<file path="src/rtl/bus_txn_ctrl_pkg.sv">
// Purpose : shared types and helpers for the snoopy MSI bus transaction sequencer.
// Contents: bus_msg_t (bus message encoding), bus_state_t (sequencer states),
//           lowest_set_idx() (index of the lowest set bit of a vector).
// MAX_PROCS bounds the helper's vector width; NUM_PROCS must not exceed it.
package bus_pkg;

  localparam int unsigned MAX_PROCS = 32;

  typedef enum logic [1:0] {
    BUS_RD   = 2'b00,
    BUS_RDX  = 2'b01,
    BUS_UPGR = 2'b10,
    BUS_RSVD = 2'b11
  } bus_msg_t;

  typedef enum logic [2:0] {
    IDLE,
    BCAST,
    SNOOP,
    FLUSH,
    MEM,
    DONE
  } bus_state_t;

  // Scans from the top down so the lowest set index is the one left standing.
  function automatic int unsigned lowest_set_idx(input logic [MAX_PROCS-1:0] v);
    int unsigned idx;
    idx = 0;
    for (int unsigned i = MAX_PROCS; i > 0; i--) begin
      if (v[i-1]) idx = i - 1;
    end
    return idx;
  endfunction

endpackage

</file>
<file path="src/rtl/bus_txn_ctrl_rr_arbiter.sv">
// Purpose : combinational round-robin arbiter. Picks the first set request
//           searching upward from ptr_i with wrap-around.
// Ports   : req_i   request vector
//           ptr_i   search start index (the pointer register lives in the caller)
//           gnt_o   one-hot grant (all zero when no request)
//           idx_o   index of the granted requester
//           valid_o any request present
module rr_arbiter #(
  parameter int unsigned N  = 4,
  parameter int unsigned IW = $clog2(N)
) (
  input  logic [N-1:0]  req_i,
  input  logic [IW-1:0] ptr_i,
  output logic [N-1:0]  gnt_o,
  output logic [IW-1:0] idx_o,
  output logic          valid_o
);

  always_comb begin
    int unsigned j;
    logic        found;
    gnt_o   = '0;
    idx_o   = '0;
    found   = 1'b0;
    for (int unsigned k = 0; k < N; k++) begin
      j = 32'(ptr_i) + k;
      if (j >= N) j = j - N;
      if (!found && req_i[j]) begin
        found = 1'b1;
        gnt_o = N'(1) << j;
        idx_o = IW'(j);
      end
    end
    valid_o = found;
  end

endmodule

</file>
<file path="src/rtl/bus_txn_ctrl.sv">
// Purpose : transaction sequencer for a shared snoopy MSI bus. Arbitrates
//           round-robin, broadcasts the winner's message/address, runs the
//           snoop window, then steers the data phase (snooper flush or memory
//           read) and holds the bus until the transaction ends.
// Ports   : clk_i/rst_i (sync, active-high); req_i/msg_i/addr_i per-cache
//           request, message, address; gnt_o one-hot grant; bus_valid_o,
//           bus_msg_o, bus_addr_o, bus_owner_o broadcast; flush_i snoop
//           responses, flush_sel_o flushing cache; mem_req_o/mem_we_o/
//           mem_addr_o/mem_ack_i memory handshake; done_o completion pulse;
//           err_o watchdog pulse.
// Config  : define BUS_TIMEOUT_EN to build the memory-ack watchdog; without it
//           FLUSH/MEM wait indefinitely and err_o is tied 0.
module bus_txn_ctrl
  import bus_pkg::*;
#(
  parameter int unsigned NUM_PROCS      = 4,
  parameter int unsigned ADDR_SIZE      = 32,
  parameter int unsigned SNOOP_CYCLES   = 1,
  parameter int unsigned TIMEOUT_CYCLES = 64
) (
  input  logic                           clk_i,
  input  logic                           rst_i,
  input  logic [NUM_PROCS-1:0]           req_i,
  input  logic [2*NUM_PROCS-1:0]         msg_i,
  input  logic [ADDR_SIZE*NUM_PROCS-1:0] addr_i,
  output logic [NUM_PROCS-1:0]           gnt_o,
  output logic                           bus_valid_o,
  output logic [1:0]                     bus_msg_o,
  output logic [ADDR_SIZE-1:0]           bus_addr_o,
  output logic [$clog2(NUM_PROCS)-1:0]   bus_owner_o,
  input  logic [NUM_PROCS-1:0]           flush_i,
  output logic [NUM_PROCS-1:0]           flush_sel_o,
  output logic                           mem_req_o,
  output logic                           mem_we_o,
  output logic [ADDR_SIZE-1:0]           mem_addr_o,
  input  logic                           mem_ack_i,
  output logic [NUM_PROCS-1:0]           done_o,
  output logic                           err_o
);

  localparam int unsigned IW  = $clog2(NUM_PROCS);
  localparam int unsigned SCW = (SNOOP_CYCLES > 1) ? $clog2(SNOOP_CYCLES) : 1;

  bus_state_t           state_q, state_d;
  logic [IW-1:0]        rr_ptr_q, rr_ptr_d;
  logic [IW-1:0]        owner_q, owner_d;
  logic [NUM_PROCS-1:0] gnt_q, gnt_d;
  bus_msg_t             msg_q, msg_d;
  logic [ADDR_SIZE-1:0] addr_q, addr_d;
  logic                 bus_valid_q, bus_valid_d;
  logic [NUM_PROCS-1:0] sticky_q, sticky_d;
  logic [NUM_PROCS-1:0] flush_sel_q, flush_sel_d;
  logic                 mem_req_q, mem_req_d;
  logic                 mem_we_q, mem_we_d;
  logic [NUM_PROCS-1:0] done_q, done_d;
  logic [SCW-1:0]       snoop_cnt_q, snoop_cnt_d;

  logic [NUM_PROCS-1:0] arb_gnt;
  logic [IW-1:0]        arb_idx;
  logic                 arb_valid;
  logic [NUM_PROCS-1:0] sticky_nx;
  logic                 go_done;

`ifdef BUS_TIMEOUT_EN
  localparam int unsigned TW = $clog2(TIMEOUT_CYCLES + 1);
  logic [TW-1:0] tmo_cnt_q, tmo_cnt_d;
  logic          err_q, err_d;
`endif

  rr_arbiter #(.N(NUM_PROCS), .IW(IW)) u_arb (
    .req_i   (req_i),
    .ptr_i   (rr_ptr_q),
    .gnt_o   (arb_gnt),
    .idx_o   (arb_idx),
    .valid_o (arb_valid)
  );

  // Owner's own flush response is never a data source for its own request.
  assign sticky_nx = sticky_q | (flush_i & ~gnt_q);

  always_comb begin
    state_d     = state_q;
    rr_ptr_d    = rr_ptr_q;
    owner_d     = owner_q;
    gnt_d       = gnt_q;
    msg_d       = msg_q;
    addr_d      = addr_q;
    bus_valid_d = 1'b0;
    sticky_d    = sticky_q;
    flush_sel_d = flush_sel_q;
    mem_req_d   = mem_req_q;
    mem_we_d    = mem_we_q;
    done_d      = '0;
    snoop_cnt_d = snoop_cnt_q;
    go_done     = 1'b0;
`ifdef BUS_TIMEOUT_EN
    tmo_cnt_d   = tmo_cnt_q;
    err_d       = 1'b0;
`endif

    unique case (state_q)
      IDLE: begin
        if (arb_valid) begin
          state_d     = BCAST;
          gnt_d       = arb_gnt;
          owner_d     = arb_idx;
          bus_valid_d = 1'b1;
          rr_ptr_d    = (arb_idx == IW'(NUM_PROCS - 1)) ? '0 : arb_idx + IW'(1);
          for (int unsigned p = 0; p < NUM_PROCS; p++) begin
            if (arb_gnt[p]) begin
              msg_d  = bus_msg_t'(msg_i[2*p +: 2]);
              addr_d = addr_i[ADDR_SIZE*p +: ADDR_SIZE];
            end
          end
        end
      end
      BCAST: begin
        state_d     = SNOOP;
        sticky_d    = '0;
        snoop_cnt_d = '0;
      end
      SNOOP: begin
        sticky_d = sticky_nx;
        if (snoop_cnt_q == SCW'(SNOOP_CYCLES - 1)) begin
          if (|sticky_nx) begin
            state_d     = FLUSH;
            flush_sel_d = NUM_PROCS'(1) << lowest_set_idx(MAX_PROCS'(sticky_nx));
            mem_req_d   = 1'b1;
            mem_we_d    = 1'b1;
          end else if ((msg_q == BUS_RD) || (msg_q == BUS_RDX)) begin
            state_d   = MEM;
            mem_req_d = 1'b1;
            mem_we_d  = 1'b0;
          end else begin
            go_done = 1'b1;
          end
`ifdef BUS_TIMEOUT_EN
          tmo_cnt_d = '0;
`endif
        end else begin
          snoop_cnt_d = snoop_cnt_q + SCW'(1);
        end
      end
      FLUSH, MEM: begin
        if (mem_ack_i) begin
          go_done = 1'b1;
`ifdef BUS_TIMEOUT_EN
        end else if (tmo_cnt_q == TW'(TIMEOUT_CYCLES - 1)) begin
          err_d   = 1'b1;
          go_done = 1'b1;
        end else begin
          tmo_cnt_d = tmo_cnt_q + TW'(1);
`endif
        end
      end
      DONE: begin
        state_d = IDLE;
      end
      default: begin
        state_d = IDLE;
      end
    endcase

    // Every path into DONE releases the bus the same way.
    if (go_done) begin
      state_d     = DONE;
      gnt_d       = '0;
      flush_sel_d = '0;
      mem_req_d   = 1'b0;
      mem_we_d    = 1'b0;
      done_d      = gnt_q;
    end
  end

  always_ff @(posedge clk_i) begin
    if (rst_i) begin
      state_q     <= IDLE;
      rr_ptr_q    <= '0;
      owner_q     <= '0;
      gnt_q       <= '0;
      msg_q       <= BUS_RD;
      addr_q      <= '0;
      bus_valid_q <= 1'b0;
      sticky_q    <= '0;
      flush_sel_q <= '0;
      mem_req_q   <= 1'b0;
      mem_we_q    <= 1'b0;
      done_q      <= '0;
      snoop_cnt_q <= '0;
`ifdef BUS_TIMEOUT_EN
      tmo_cnt_q   <= '0;
      err_q       <= 1'b0;
`endif
    end else begin
      state_q     <= state_d;
      rr_ptr_q    <= rr_ptr_d;
      owner_q     <= owner_d;
      gnt_q       <= gnt_d;
      msg_q       <= msg_d;
      addr_q      <= addr_d;
      bus_valid_q <= bus_valid_d;
      sticky_q    <= sticky_d;
      flush_sel_q <= flush_sel_d;
      mem_req_q   <= mem_req_d;
      mem_we_q    <= mem_we_d;
      done_q      <= done_d;
      snoop_cnt_q <= snoop_cnt_d;
`ifdef BUS_TIMEOUT_EN
      tmo_cnt_q   <= tmo_cnt_d;
      err_q       <= err_d;
`endif
    end
  end

  assign gnt_o       = gnt_q;
  assign bus_valid_o = bus_valid_q;
  assign bus_msg_o   = msg_q;
  assign bus_addr_o  = addr_q;
  assign bus_owner_o = owner_q;
  assign flush_sel_o = flush_sel_q;
  assign mem_req_o   = mem_req_q;
  assign mem_we_o    = mem_we_q;
  assign mem_addr_o  = addr_q;
  assign done_o      = done_q;
`ifdef BUS_TIMEOUT_EN
  assign err_o       = err_q;
`else
  assign err_o       = 1'b0;
`endif

endmodule

</file>
<file path="config.mk">
export PLATFORM = asap7
export DESIGN_NAME = bus_txn_ctrl
export DESIGN_NICKNAME = d
export VERILOG_FILES = /design/src/rtl/bus_txn_ctrl_pkg.sv /design/src/rtl/bus_txn_ctrl_rr_arbiter.sv /design/src/rtl/bus_txn_ctrl.sv
export SDC_FILE = /design/constraint.sdc
export NUM_CORES = 1
export LEC_CHECK = 0
export BUFFER_PORTS_ARGS = -buffer_cell BUFx4_ASAP7_75t_R
export CAP_MARGIN = 15
export CORE_AREA = 1 1 12.1 12.3
export CORNER = WC
export CTS_CLUSTER_SIZE = 8
export DETAILED_ROUTE_END_ITERATION = 7
export DIE_AREA = 0 0 13.1 13.3
export GPL_TIMING_DRIVEN = 0
export HOLD_SLACK_MARGIN = 3.0
export PLACE_DENSITY = 0.86
export SLEW_MARGIN = 20
export SYNTH_ARGS = -nofsm -noshare
export SYNTH_HDL_FRONTEND = slang
export SYNTH_SLANG_ARGS = --single-unit
export TNS_END_PERCENT = 30
</file>
<file path="constraint.sdc">
# times in ps, capacitances in fF
create_clock -name clk_i -period 490 [get_ports clk_i]
set_input_delay 49 -clock clk_i [delete_from_list [all_inputs] [get_ports clk_i]]
set_output_delay 49 -clock clk_i [all_outputs]
set_load 1 [all_outputs]
</file>
==> flow_summary.toml, run 1 <==
[setup_path]
crit_path_frequent_cell = "BUFx6f"
cp.required_ps = 577
rr_startpoint = "state_q[2]"
cp_num_buf_inv = 4
ff2ff_setup_slack_ps = 9
crit_fanout = 10
path_delay_family = "simple AND/OR/NAND/NOR gates"
r2r_cells = 8
endpoint_kind = "register"
path_class = "register to register"
crit_slowest_cell = "DFFHQNx1"
timing.rr.end = "gnt_o[2]"
crit_cells = 8
crit_path_cell_trace = "INVx2, OR3x1, BUFx6f, OR5x1, AND3x2, BUFx6f, OA211x2, BUFx6f"
cp-start-kind = "register"
cp.arrival_ps = 568
max_stage_delay_ps = 112

[synth]
async_reset_ff_share_pct = 0
syn-cell-area_um2 = 58.03
ys_seq_area_share_pct = 30.15
synth-seq-cells = 60
synth_top_area_share_pct = 30.15
synth_top_area_cell = "DFFHQNx1"
synth_flop_cell = "DFFHQNx1"
synth.most_common_cell = "BUFx2"
synth_cells = 513
synth_cell_type_count = 31
synth_area_leaders = "DFFHQNx1, BUFx2, AO221x1"
ys_top_cells_by_count = "BUFx2, INVx1, DFFHQNx1"
synth_nets = 660
yosys_warnings = 1
synth.avg_cell_area_um2 = 0.1131

[die]
io_pins = 231
fp.coreArea_um2 = 122.5
dieArea_um2 = 174.2
fp.dieH_um = 13.30
die_x_um = 13.10
start_util_pct = 47.35
rows = 41

[clock_network]
cts.htree.levels = 3
cts_tree = "built"
cts_setup_buffers = 0
cts_buffers = 9
root_buffer = "BUFx4"
clock_latency_ps = 90
clk_pin_slew_worst_paths_ps = 31
cts_max_path_buffers = 2
cts_num_sinks = 60

[pwr]
fin_total_pwr_uw = 690.8
vdd_ir_drop_max_v = 0.004388
power_density_nw_per_um2 = 8055
leakagePower_uw = 1.225

[global_routing]
grt_usage_pct = 11.90
grt_pass1_vias = 5635
gr-total-overflow = 0
grt_pass1_wl_um = 2653
grt_max_degree = 11

[final_layout]
n_antenna_cell = 0
nets = 899
drive_above_1_share_pct = 56.94
area_delta_synth_final_pct = 47.79
multi_input_area_um2 = 29.00
n_fill_cell = 649
finalInstanceArea_um2 = 85.76
regArea_um2 = 17.50

[status]
outcome = "complete, no violations"

[route]
wl_um = 1726
detail-route-antenna-nets = 0
wl_per_cell_um = 2.057
drt-initial-drc-count = 102
drc = 0
via_count = 5792
drt-vias-per-instance = 6.903
drtPass1Iterations = 4

[timing]
setup_viol_count_final = 0
maxSlewViolCount = 0
max_freq_mhz = 2079
finalCritPeriodShare_pct = 98.18
finalClockSkew_ps = 6.358
hold_viol_final = 0
worst_slew_pin_slew_ps = 98.77
fin_crit_ps = 481.1
grt_setup_unrepaired = "false"
fin_tns_setup_ps = 0
max-slew-margin-rel_pct = 69.13

[placement]
place_area_um2 = 83.59
dp_hpwl_um = 1421
io_buffers = 227
place_congestion = 0.5703

[hold_path]
hold-path-endpoint = "state_q[2]"
min_from = "rst_i"
min-delay-path-class = "primary input to register"
holdPathStages = 3

[flow_run]
max_cap_violations = 0
==> per-layer routing <==
layer,global-route usage [%],routed length (µm),up-vias
M7,0,0,-
M6,0,0,0
M5,7.583,172,4
M4,7.053,268,164
M3,21.76,758,533
M2,22.84,527,2851
M1,-,-,2240
==> through the flow <==
stage | cells | setup WS, ps | hold WS (ps) | util [%]
2_1_floorplan | 513 | 42.99 | 81.34 | -
3_3_place_gp | 822 | 21.11 | 86.69 | 68.21
3_5_place_dp | 822 | 19.82 | 87.56 | 68.21
4_1_cts | 839 | 12.89 | 13.07 | 69.98
5_1_grt | 839 | 4.693 | 12.15 | 69.98
6_report | 839 | 8.932 | 14.34 | 69.98
==> worst register-to-register path, stage by stage (launching register included) <==
cell and delay [ps]:
DFFHQNx1 112, INVx2 29, OR3x1 52, BUFx6f 34, OR5x1 93, AND3x2 44
BUFx6f 32, OA211x2 57, BUFx6f 27
==> area by class of cell <==
type | instances | area share, %
Buffer | 113 | 10.08
Clock buffer | 15 | 2.363
Clock inverter | 1 | 0.08501
Inverter | 64 | 3.315
Multi-Input combinational cell | 275 | 33.81
Sequential cell | 60 | 20.40
Tap cell | 82 | 2.788
Tie cell | 1 | 0.05100
Timing Repair Buffer | 228 | 27.10
==> worst max-delay path by stage <==
stage | slack, ps | end | from
floorplan | 43 | gnt_o[3] | state_q[2]
global placement | 21 | gnt_o[3] | state_q[2]
detailed placement | 20 | gnt_o[2] | state_q[2]
CTS | 13 | gnt_o[2] | state_q[2]
global route | 5 | gnt_o[2] | state_q[2]
finish | 9 | gnt_o[2] | state_q[2]
==> cells by family after synthesis <==
family,share of synthesized area [%]
buf+inv,19.80
compound gates,31.58
simple gates,18.39
flops,30.15
other cells,0.07538
==> timing repair <==
action | in CTS | in global routing
setup endpoints to repair | 0 | 0
gates resized for setup | 0 | 0
hold buffers | 1 | 0
hold endpoints to repair | 4 | 0
==> placed cells by master, fill, tap and decap left out, types with 17 or more instances in the layout <==
| cell | instances |
|---|---|
| OA21x2 | 45 |
| AO32x1 | 34 |
| DFFHQNx1 | 60 |
| INVx1 | 61 |
| OR3x1 | 38 |
| AO21x1 | 17 |
| AO221x1 | 35 |
| BUFx4 | 236 |
| AND3x1 | 40 |
| BUFx2 | 106 |
==> flip-flops by register name, indices dropped and copies added (netlist names), 2 cells and up <==
name         count
state_q          3
done_o           4
bus_addr_o      32
flush_sel_o      4
bus_owner_o      2
gnt_o            4
sticky_q         4
rr_ptr_q         2
bus_msg_o        2
==> power by group <==
group          internal (µW)  switching [µW]
Clock                   60.6            42.5
Combinational            234             165
Sequential               174            13.5
(Power assumes the default switching activity.)
==> inputs of run 2 (changes only) <==
Settings changed: CORE_AREA 1 1 12.1 12.3 to 1 1 13 13.2, DIE_AREA 0 0 13.1 13.3 to 0 0 14 14.2, SYNTH_HIERARCHICAL set to 1, SYNTH_MINIMUM_KEEP_SIZE set to 0.
==> flow_summary.toml, run 2 <==
[status]
outcome = "complete, but fails checks"
violations = "setup timing"

[synth]
synth.avg_cell_area_um2 = 0.1117
async_reset_ff_share_pct = 0
synth_nets = 783
synth_cells = 636
ys_seq_area_share_pct = 24.64
yosys_warnings = 33
synth.most_common_cell = "INVx1"
synth_cell_type_count = 36
synth_flop_cell = "DFFHQNx1"
syn-cell-area_um2 = 71.02
synth_area_leaders = "DFFHQNx1, OA211x2, AO21x1"
synth_top_area_cell = "DFFHQNx1"
ys_top_cells_by_count = "INVx1, AO21x1, OA211x2"
synth-seq-cells = 60
synth_top_area_share_pct = 24.64

[route]
drc = 0
drt-vias-per-instance = 6.541
wl_um = 1895
drt-initial-drc-count = 135
drtPass1Iterations = 4
via_count = 6214
wl_per_cell_um = 1.995
wl_m2_um = 623
wl_m3_um = 871
dr_wl_m4_um = 266
detail-route-antenna-nets = 0

[global_routing]
gr-total-overflow = 0
grt_pass1_wl_um = 2949
grt_max_degree = 13
grt_pass1_vias = 6224
grt_usage_pct = 11.68

[clock_network]
clock_latency_ps = 91
root_buffer = "BUFx4"
cts_buffers = 9
clk_pin_slew_worst_paths_ps = 37
cts_tree = "built"
cts_num_sinks = 60
cts_max_path_buffers = 2
cts.htree.levels = 3

[pwr]
power_density_nw_per_um2 = 9864
fin_total_pwr_uw = 954.4
vdd_ir_drop_max_v = 0.002994
switching_share_pct = 33.79
combPwrFrac_pct = 66.3
p_sw_uw = 322.5
leakagePower_uw = 1.335
seqPwrFrac_pct = 20.9
p_int_uw = 630.5
pwr-share-clk_pct = 12.9

[timing]
maxSlewViolCount = 0
finalCritPeriodShare_pct = 102.2
max_freq_mhz = 1997
hold_viol_final = 0
grt_setup_unrepaired = "true"
worst_hold_slack_ps = 16.92
finalClockSkew_ps = 6.639
fin_crit_ps = 500.7
setup_ws_ps = -10.72
max-slew-margin-rel_pct = 70.37
setup_viol_count_final = 34
worst_slew_pin_slew_ps = 94.80
fin_tns_setup_ps = -271.9

[setup_path]
path_delay_family = "buffers and inverters"
cp.arrival_ps = 570
crit_path_cell_trace = "INVx2, BUFx12f, INVx8, NAND2x2, AO21x1, OA211x2, OR4x1, BUFx6f, NAND2x2, BUFx6f, OA211x2"
rr_startpoint = "rr_ptr_q[1]"
path_class = "register to register"
timing.rr.end = "bus_addr_o[14]"
ff2ff_setup_slack_ps = -11
cp-start-kind = "register"
cp.required_ps = 560
max_stage_delay_ps = 84
endpoint_kind = "register"
crit_fanout = 6
r2r_cells = 11
cp_num_buf_inv = 5
crit_slowest_cell = "DFFHQNx1"

[hold_path]
min-delay-path-class = "primary input to register"
hold-path-endpoint = "sticky_q[2]"
holdPathStages = 3
min_from = "rst_i"

[placement]
dp_hpwl_um = 1574
io_buffers = 226
place_congestion = 0.5686

[final_layout]
area_delta_synth_final_pct = 36.24
final_util_pct = 68.24
layout_commonest_cell = "BUFx4"
n_antenna_cell = 0
nets = 1004
drive_above_1_share_pct = 54.87
largest_reg_flops = 32
final_cell_mix = "BUFx4, INVx1, AO21x1"

[die]
die_x_um = 14
fp.coreArea_um2 = 141.8
dieArea_um2 = 198.8
io_pins = 231
fp.dieH_um = 14.20
rows = 44
start_util_pct = 50.09

[flow_run]
max_cap_violations = 0
## run 2: changes by cell type after synthesis, sizes merged, moves of 11 or more
| cell | before | now |
|---|---|---|
| AND3 | 41 | 9 |
| AO21 | 17 | 84 |
| AO221 | 35 | 0 |
| AO32 | 34 | 1 |
| AOI211 | 1 | 36 |
| BUF | 113 | 124 |
| INV | 64 | 132 |
| NAND2 | 11 | 48 |
| OA21 | 45 | 11 |
| OA211 | 7 | 78 |
| OR3 | 38 | 4 |
## run 2: metal layers
layer	global-route usage (%)	part of all wire, %	up-vias
M1	-	-	2462
M2	21.85	33	3173
M3	23.37	46	453
M4	6.536	14	126
M5	5.518	7.0	0
M6	0	0	0
M7	0	0	-
## run 2: final cells by class
type / instances / area, µm²
multi-input cells: 320 / 34.86
repair buffers: 245 / 24.89
well taps: 88 / 2.566
clock buffers: 13 / 2.202
inverters: 132 / 5.963
fillers: 718 / 45.02
tie cells: 1 / 0.04374
flip-flops and latches: 60 / 17.50
clock inverters: 3 / 0.3353
plain buffers: 88 / 8.398
## run 2: power groups by stage
stage	logic [µW]	registers (µW)	clock network, µW
after floorplan	512	203	0
after global routing	660	201	127
after detailed placement	670	205	0
after global placement	661	204	0
final	632	199	123
after CTS	635	200	123
## run 2: repair_timing
item	CTS	global route
setup buffers	13	1
hold buffers	1	0
pin swaps	30	28
cloned	4	1
endpoints found under the setup margin	35	34
hold endpoints to repair	6	0
resized for setup	19	12
## run 2: cells by family (layout without fill, tap and decap cells)
group | count (synthesis) | count (layout) | synth area share (%)
AO/OA/AOI/OAI | 221 | 221 | 35.76
other | 1 | 1 | 0.06159
AND/OR/NAND/NOR | 96 | 97 | 12.58
buffers and inverters | 256 | 481 | 26.50
flip-flops | 60 | 60 | 24.64
XOR/XNOR | 2 | 2 | 0.4517
## run 2: worst max-delay path by stage
| stage | start | endpoint | slack [ps] | depth (start not counted) |
|---|---|---|---|---|
| 6_report | rr_ptr_q[1] | bus_addr_o[14] | -11 | 11 |
| 5_1_grt | rr_ptr_q[1] | bus_addr_o[14] | -25 | 11 |
| 4_1_cts | rr_ptr_q[1] | bus_addr_o[29] | -21 | 12 |
| 3_5_place_dp | rr_ptr_q[0] | bus_addr_o[13] | -98 | 13 |
| 3_3_place_gp | rr_ptr_q[0] | bus_addr_o[10] | -93 | 13 |
| 2_1_floorplan | rr_ptr_q[1] | bus_addr_o[13] | -46 | 14 |
## run 2: tightest hold or removal path, cell delays in order
cell and delay, ps:
BUFx2 19, BUFx2 41, NOR2x1 24
## run 2: stage by stage
stage	setup slack [ps]	cell area [µm²]	std cells
global route	-25.31	96.75	950
finish	-10.72	96.75	950
detailed placement	-98.46	96.93	950
CTS	-21.45	97.03	953
global placement	-92.75	96.93	950
floorplan	-46.47	71.30	636
==> inputs of run 3 (changes only) <==
Settings changed: BUFFER_PORTS_ARGS -buffer_cell BUFx4_ASAP7_75t_R to unset, CORE_AREA 1 1 13 13.2 to 1 1 11.7 11.9, DIE_AREA 0 0 14 14.2 to 0 0 12.7 12.9, DONT_BUFFER_PORTS set to 1, PLACE_DENSITY 0.86 to 0.85, SLEW_MARGIN 20 to 5.
==> flow_summary.toml, run 3 (synthesized netlist as in run 2, its figures left out) <==
[status]
outcome = "complete, but fails checks"
violations = "setup timing"

[route]
wl_per_cell_um = 2.336
dr_wl_m4_um = 217
drt-vias-per-instance = 7.303
drtPass1Iterations = 5
wl_m2_um = 573
wl_m3_um = 746
wl_um = 1663
highest_layer = "M5"
drt-initial-drc-count = 117
drc = 0
via_count = 5200
detail-route-antenna-nets = 0

[pwr]
vdd_ir_drop_max_v = 0.006137
fin_total_pwr_uw = 816.9
leakagePower_uw = 0.8378
power_density_nw_per_um2 = 11250

[global_routing]
grt_pass1_vias = 5330
grt_max_degree = 11
grt_pass1_wl_um = 2559
grt_usage_pct = 12.12
gr-total-overflow = 0

[placement]
dp_hpwl_um = 1342
place_congestion = 0.5946
io_buffers = 0

[die]
die_x_um = 12.70
fp.coreArea_um2 = 114.9
io_pins = 231
fp.dieH_um = 12.90
start_util_pct = 61.81
dieArea_um2 = 163.8
rows = 40

[flow_run]
max_cap_violations = 0

[timing]
setup_ws_ps = -4.967
grt_setup_unrepaired = "true"
maxSlewViolCount = 0
max-slew-margin-rel_pct = 70.60
finalClockSkew_ps = 5.139
fin_crit_ps = 495.0
setup_viol_count_final = 22
finalCritPeriodShare_pct = 101.0
fin_tns_setup_ps = -26.67
hold_viol_final = 0
max_freq_mhz = 2020
worst_slew_pin_slew_ps = 94.07

[clock_network]
clock_latency_ps = 89
cts_tree = "built"
clk_pin_slew_worst_paths_ps = 34
root_buffer = "BUFx4"
cts_buffers = 9
cts_num_sinks = 60
cts.htree.levels = 3
cts_max_path_buffers = 2

[hold_path]
holdPathStages = 2
hold-path-endpoint = "bus_addr_o[2]"
min_from = "addr_i[98]"
min-delay-path-class = "primary input to register"

[setup_path]
rr_startpoint = "rr_ptr_q[1]"
crit_fanout = 7
cp.arrival_ps = 581
cp-start-kind = "register"
r2r_cells = 12
ff2ff_setup_slack_ps = -5
timing.rr.end = "bus_addr_o[23]"
cp.required_ps = 576
endpoint_kind = "register"
path_class = "register to register"

[final_layout]
drive_above_1_share_pct = 38.45
layout_commonest_cell = "INVx1"
regArea_um2 = 17.50
final_cell_mix = "INVx1, AO21x1, OA211x2"
multi_input_area_um2 = 34.86
largest_reg_flops = 32
n_antenna_cell = 0
n_fill_cell = 597
nets = 774
area_delta_synth_final_pct = 2.217
==> run 3: cell types whose count changed in the layout (fill, tap and decap cells not counted), moves of 2 or more <==
cell    before  now
BUFx4f       2    4
INVx3        1    3
BUFx6f      24   21
BUFx4      235    9
INVx6        2    0
==> run 3: power breakdown <==
part | internal (µW) | switching (µW) | total (µW)
Clock | 55.7 | 42.0 | 97.8
Sequential | 184 | 15.7 | 199
Combinational | 279 | 240 | 520
Total | 518 | 298 | 817
==> run 3: how the worst max path moves through the flow <==
stage                 from        endpoint  slack [ps]
2_1_floorplan  rr_ptr_q[1]  bus_addr_o[13]         -46
3_3_place_gp   rr_ptr_q[0]  bus_addr_o[31]        -100
3_5_place_dp   rr_ptr_q[0]  bus_addr_o[31]        -105
4_1_cts        rr_ptr_q[1]   bus_addr_o[7]         -22
5_1_grt        rr_ptr_q[1]  bus_addr_o[26]         -19
6_report       rr_ptr_q[1]  bus_addr_o[23]          -5
==> run 3: worst max-delay path, cell delays in order, from the launching register on <==
cell and delay, ps:
DFFHQNx1 83, INVx2 25, BUFx12f 31, INVx8 12, AO21x1 32, AO22x1 38, AND2x2 33, OR4x1 59
BUFx6f 35, BUFx2 32, AO21x1 30, OA211x2 54, BUFx6f 27
==> run 3: metrics by stage <==
stage          std cells  instance area, µm²  setup slack, ps  util, %  hold WS (ps)
4_1_cts              721               73.73           -21.58    64.18         7.485
3_5_place_dp         716               73.63           -104.6    64.09         89.98
3_3_place_gp         716               73.63           -99.79    64.09         89.73
2_1_floorplan        636               71.30           -46.47        -         86.97
5_1_grt              712               72.59           -18.51    63.19         4.875
6_report             712               72.59           -4.967    63.19         7.950
==> run 3: what timing repair did <==
item	CTS	global route
setup buffers	11	3
endpoints found under the setup margin	35	34
pin swaps	26	32
cloned	4	0
resized for setup	22	9
hold buffers	1	0
hold endpoints to repair	6	0
==> run 3: layout make-up <==
| cell class | count | share of cell area, % |
|---|---|---|
| tie | 1 | 0.06025 |
| sequential | 60 | 24.10 |
| timing repair buffer | 18 | 2.310 |
| clock buffer | 14 | 2.511 |
| buffer | 85 | 11.37 |
| inverter | 132 | 8.215 |
| multi-input combinational | 320 | 48.02 |
| tap | 80 | 3.213 |
| clock inverter | 2 | 0.2008 |
==> run 3: layer usage <==
layer  global-route usage [%]  up-vias
M2                      24.46     2628
M6                          0        0
M1                          -     2002
M7                          0        -
M4                      5.556      134
M5                      5.982        0
M3                      23.67      436
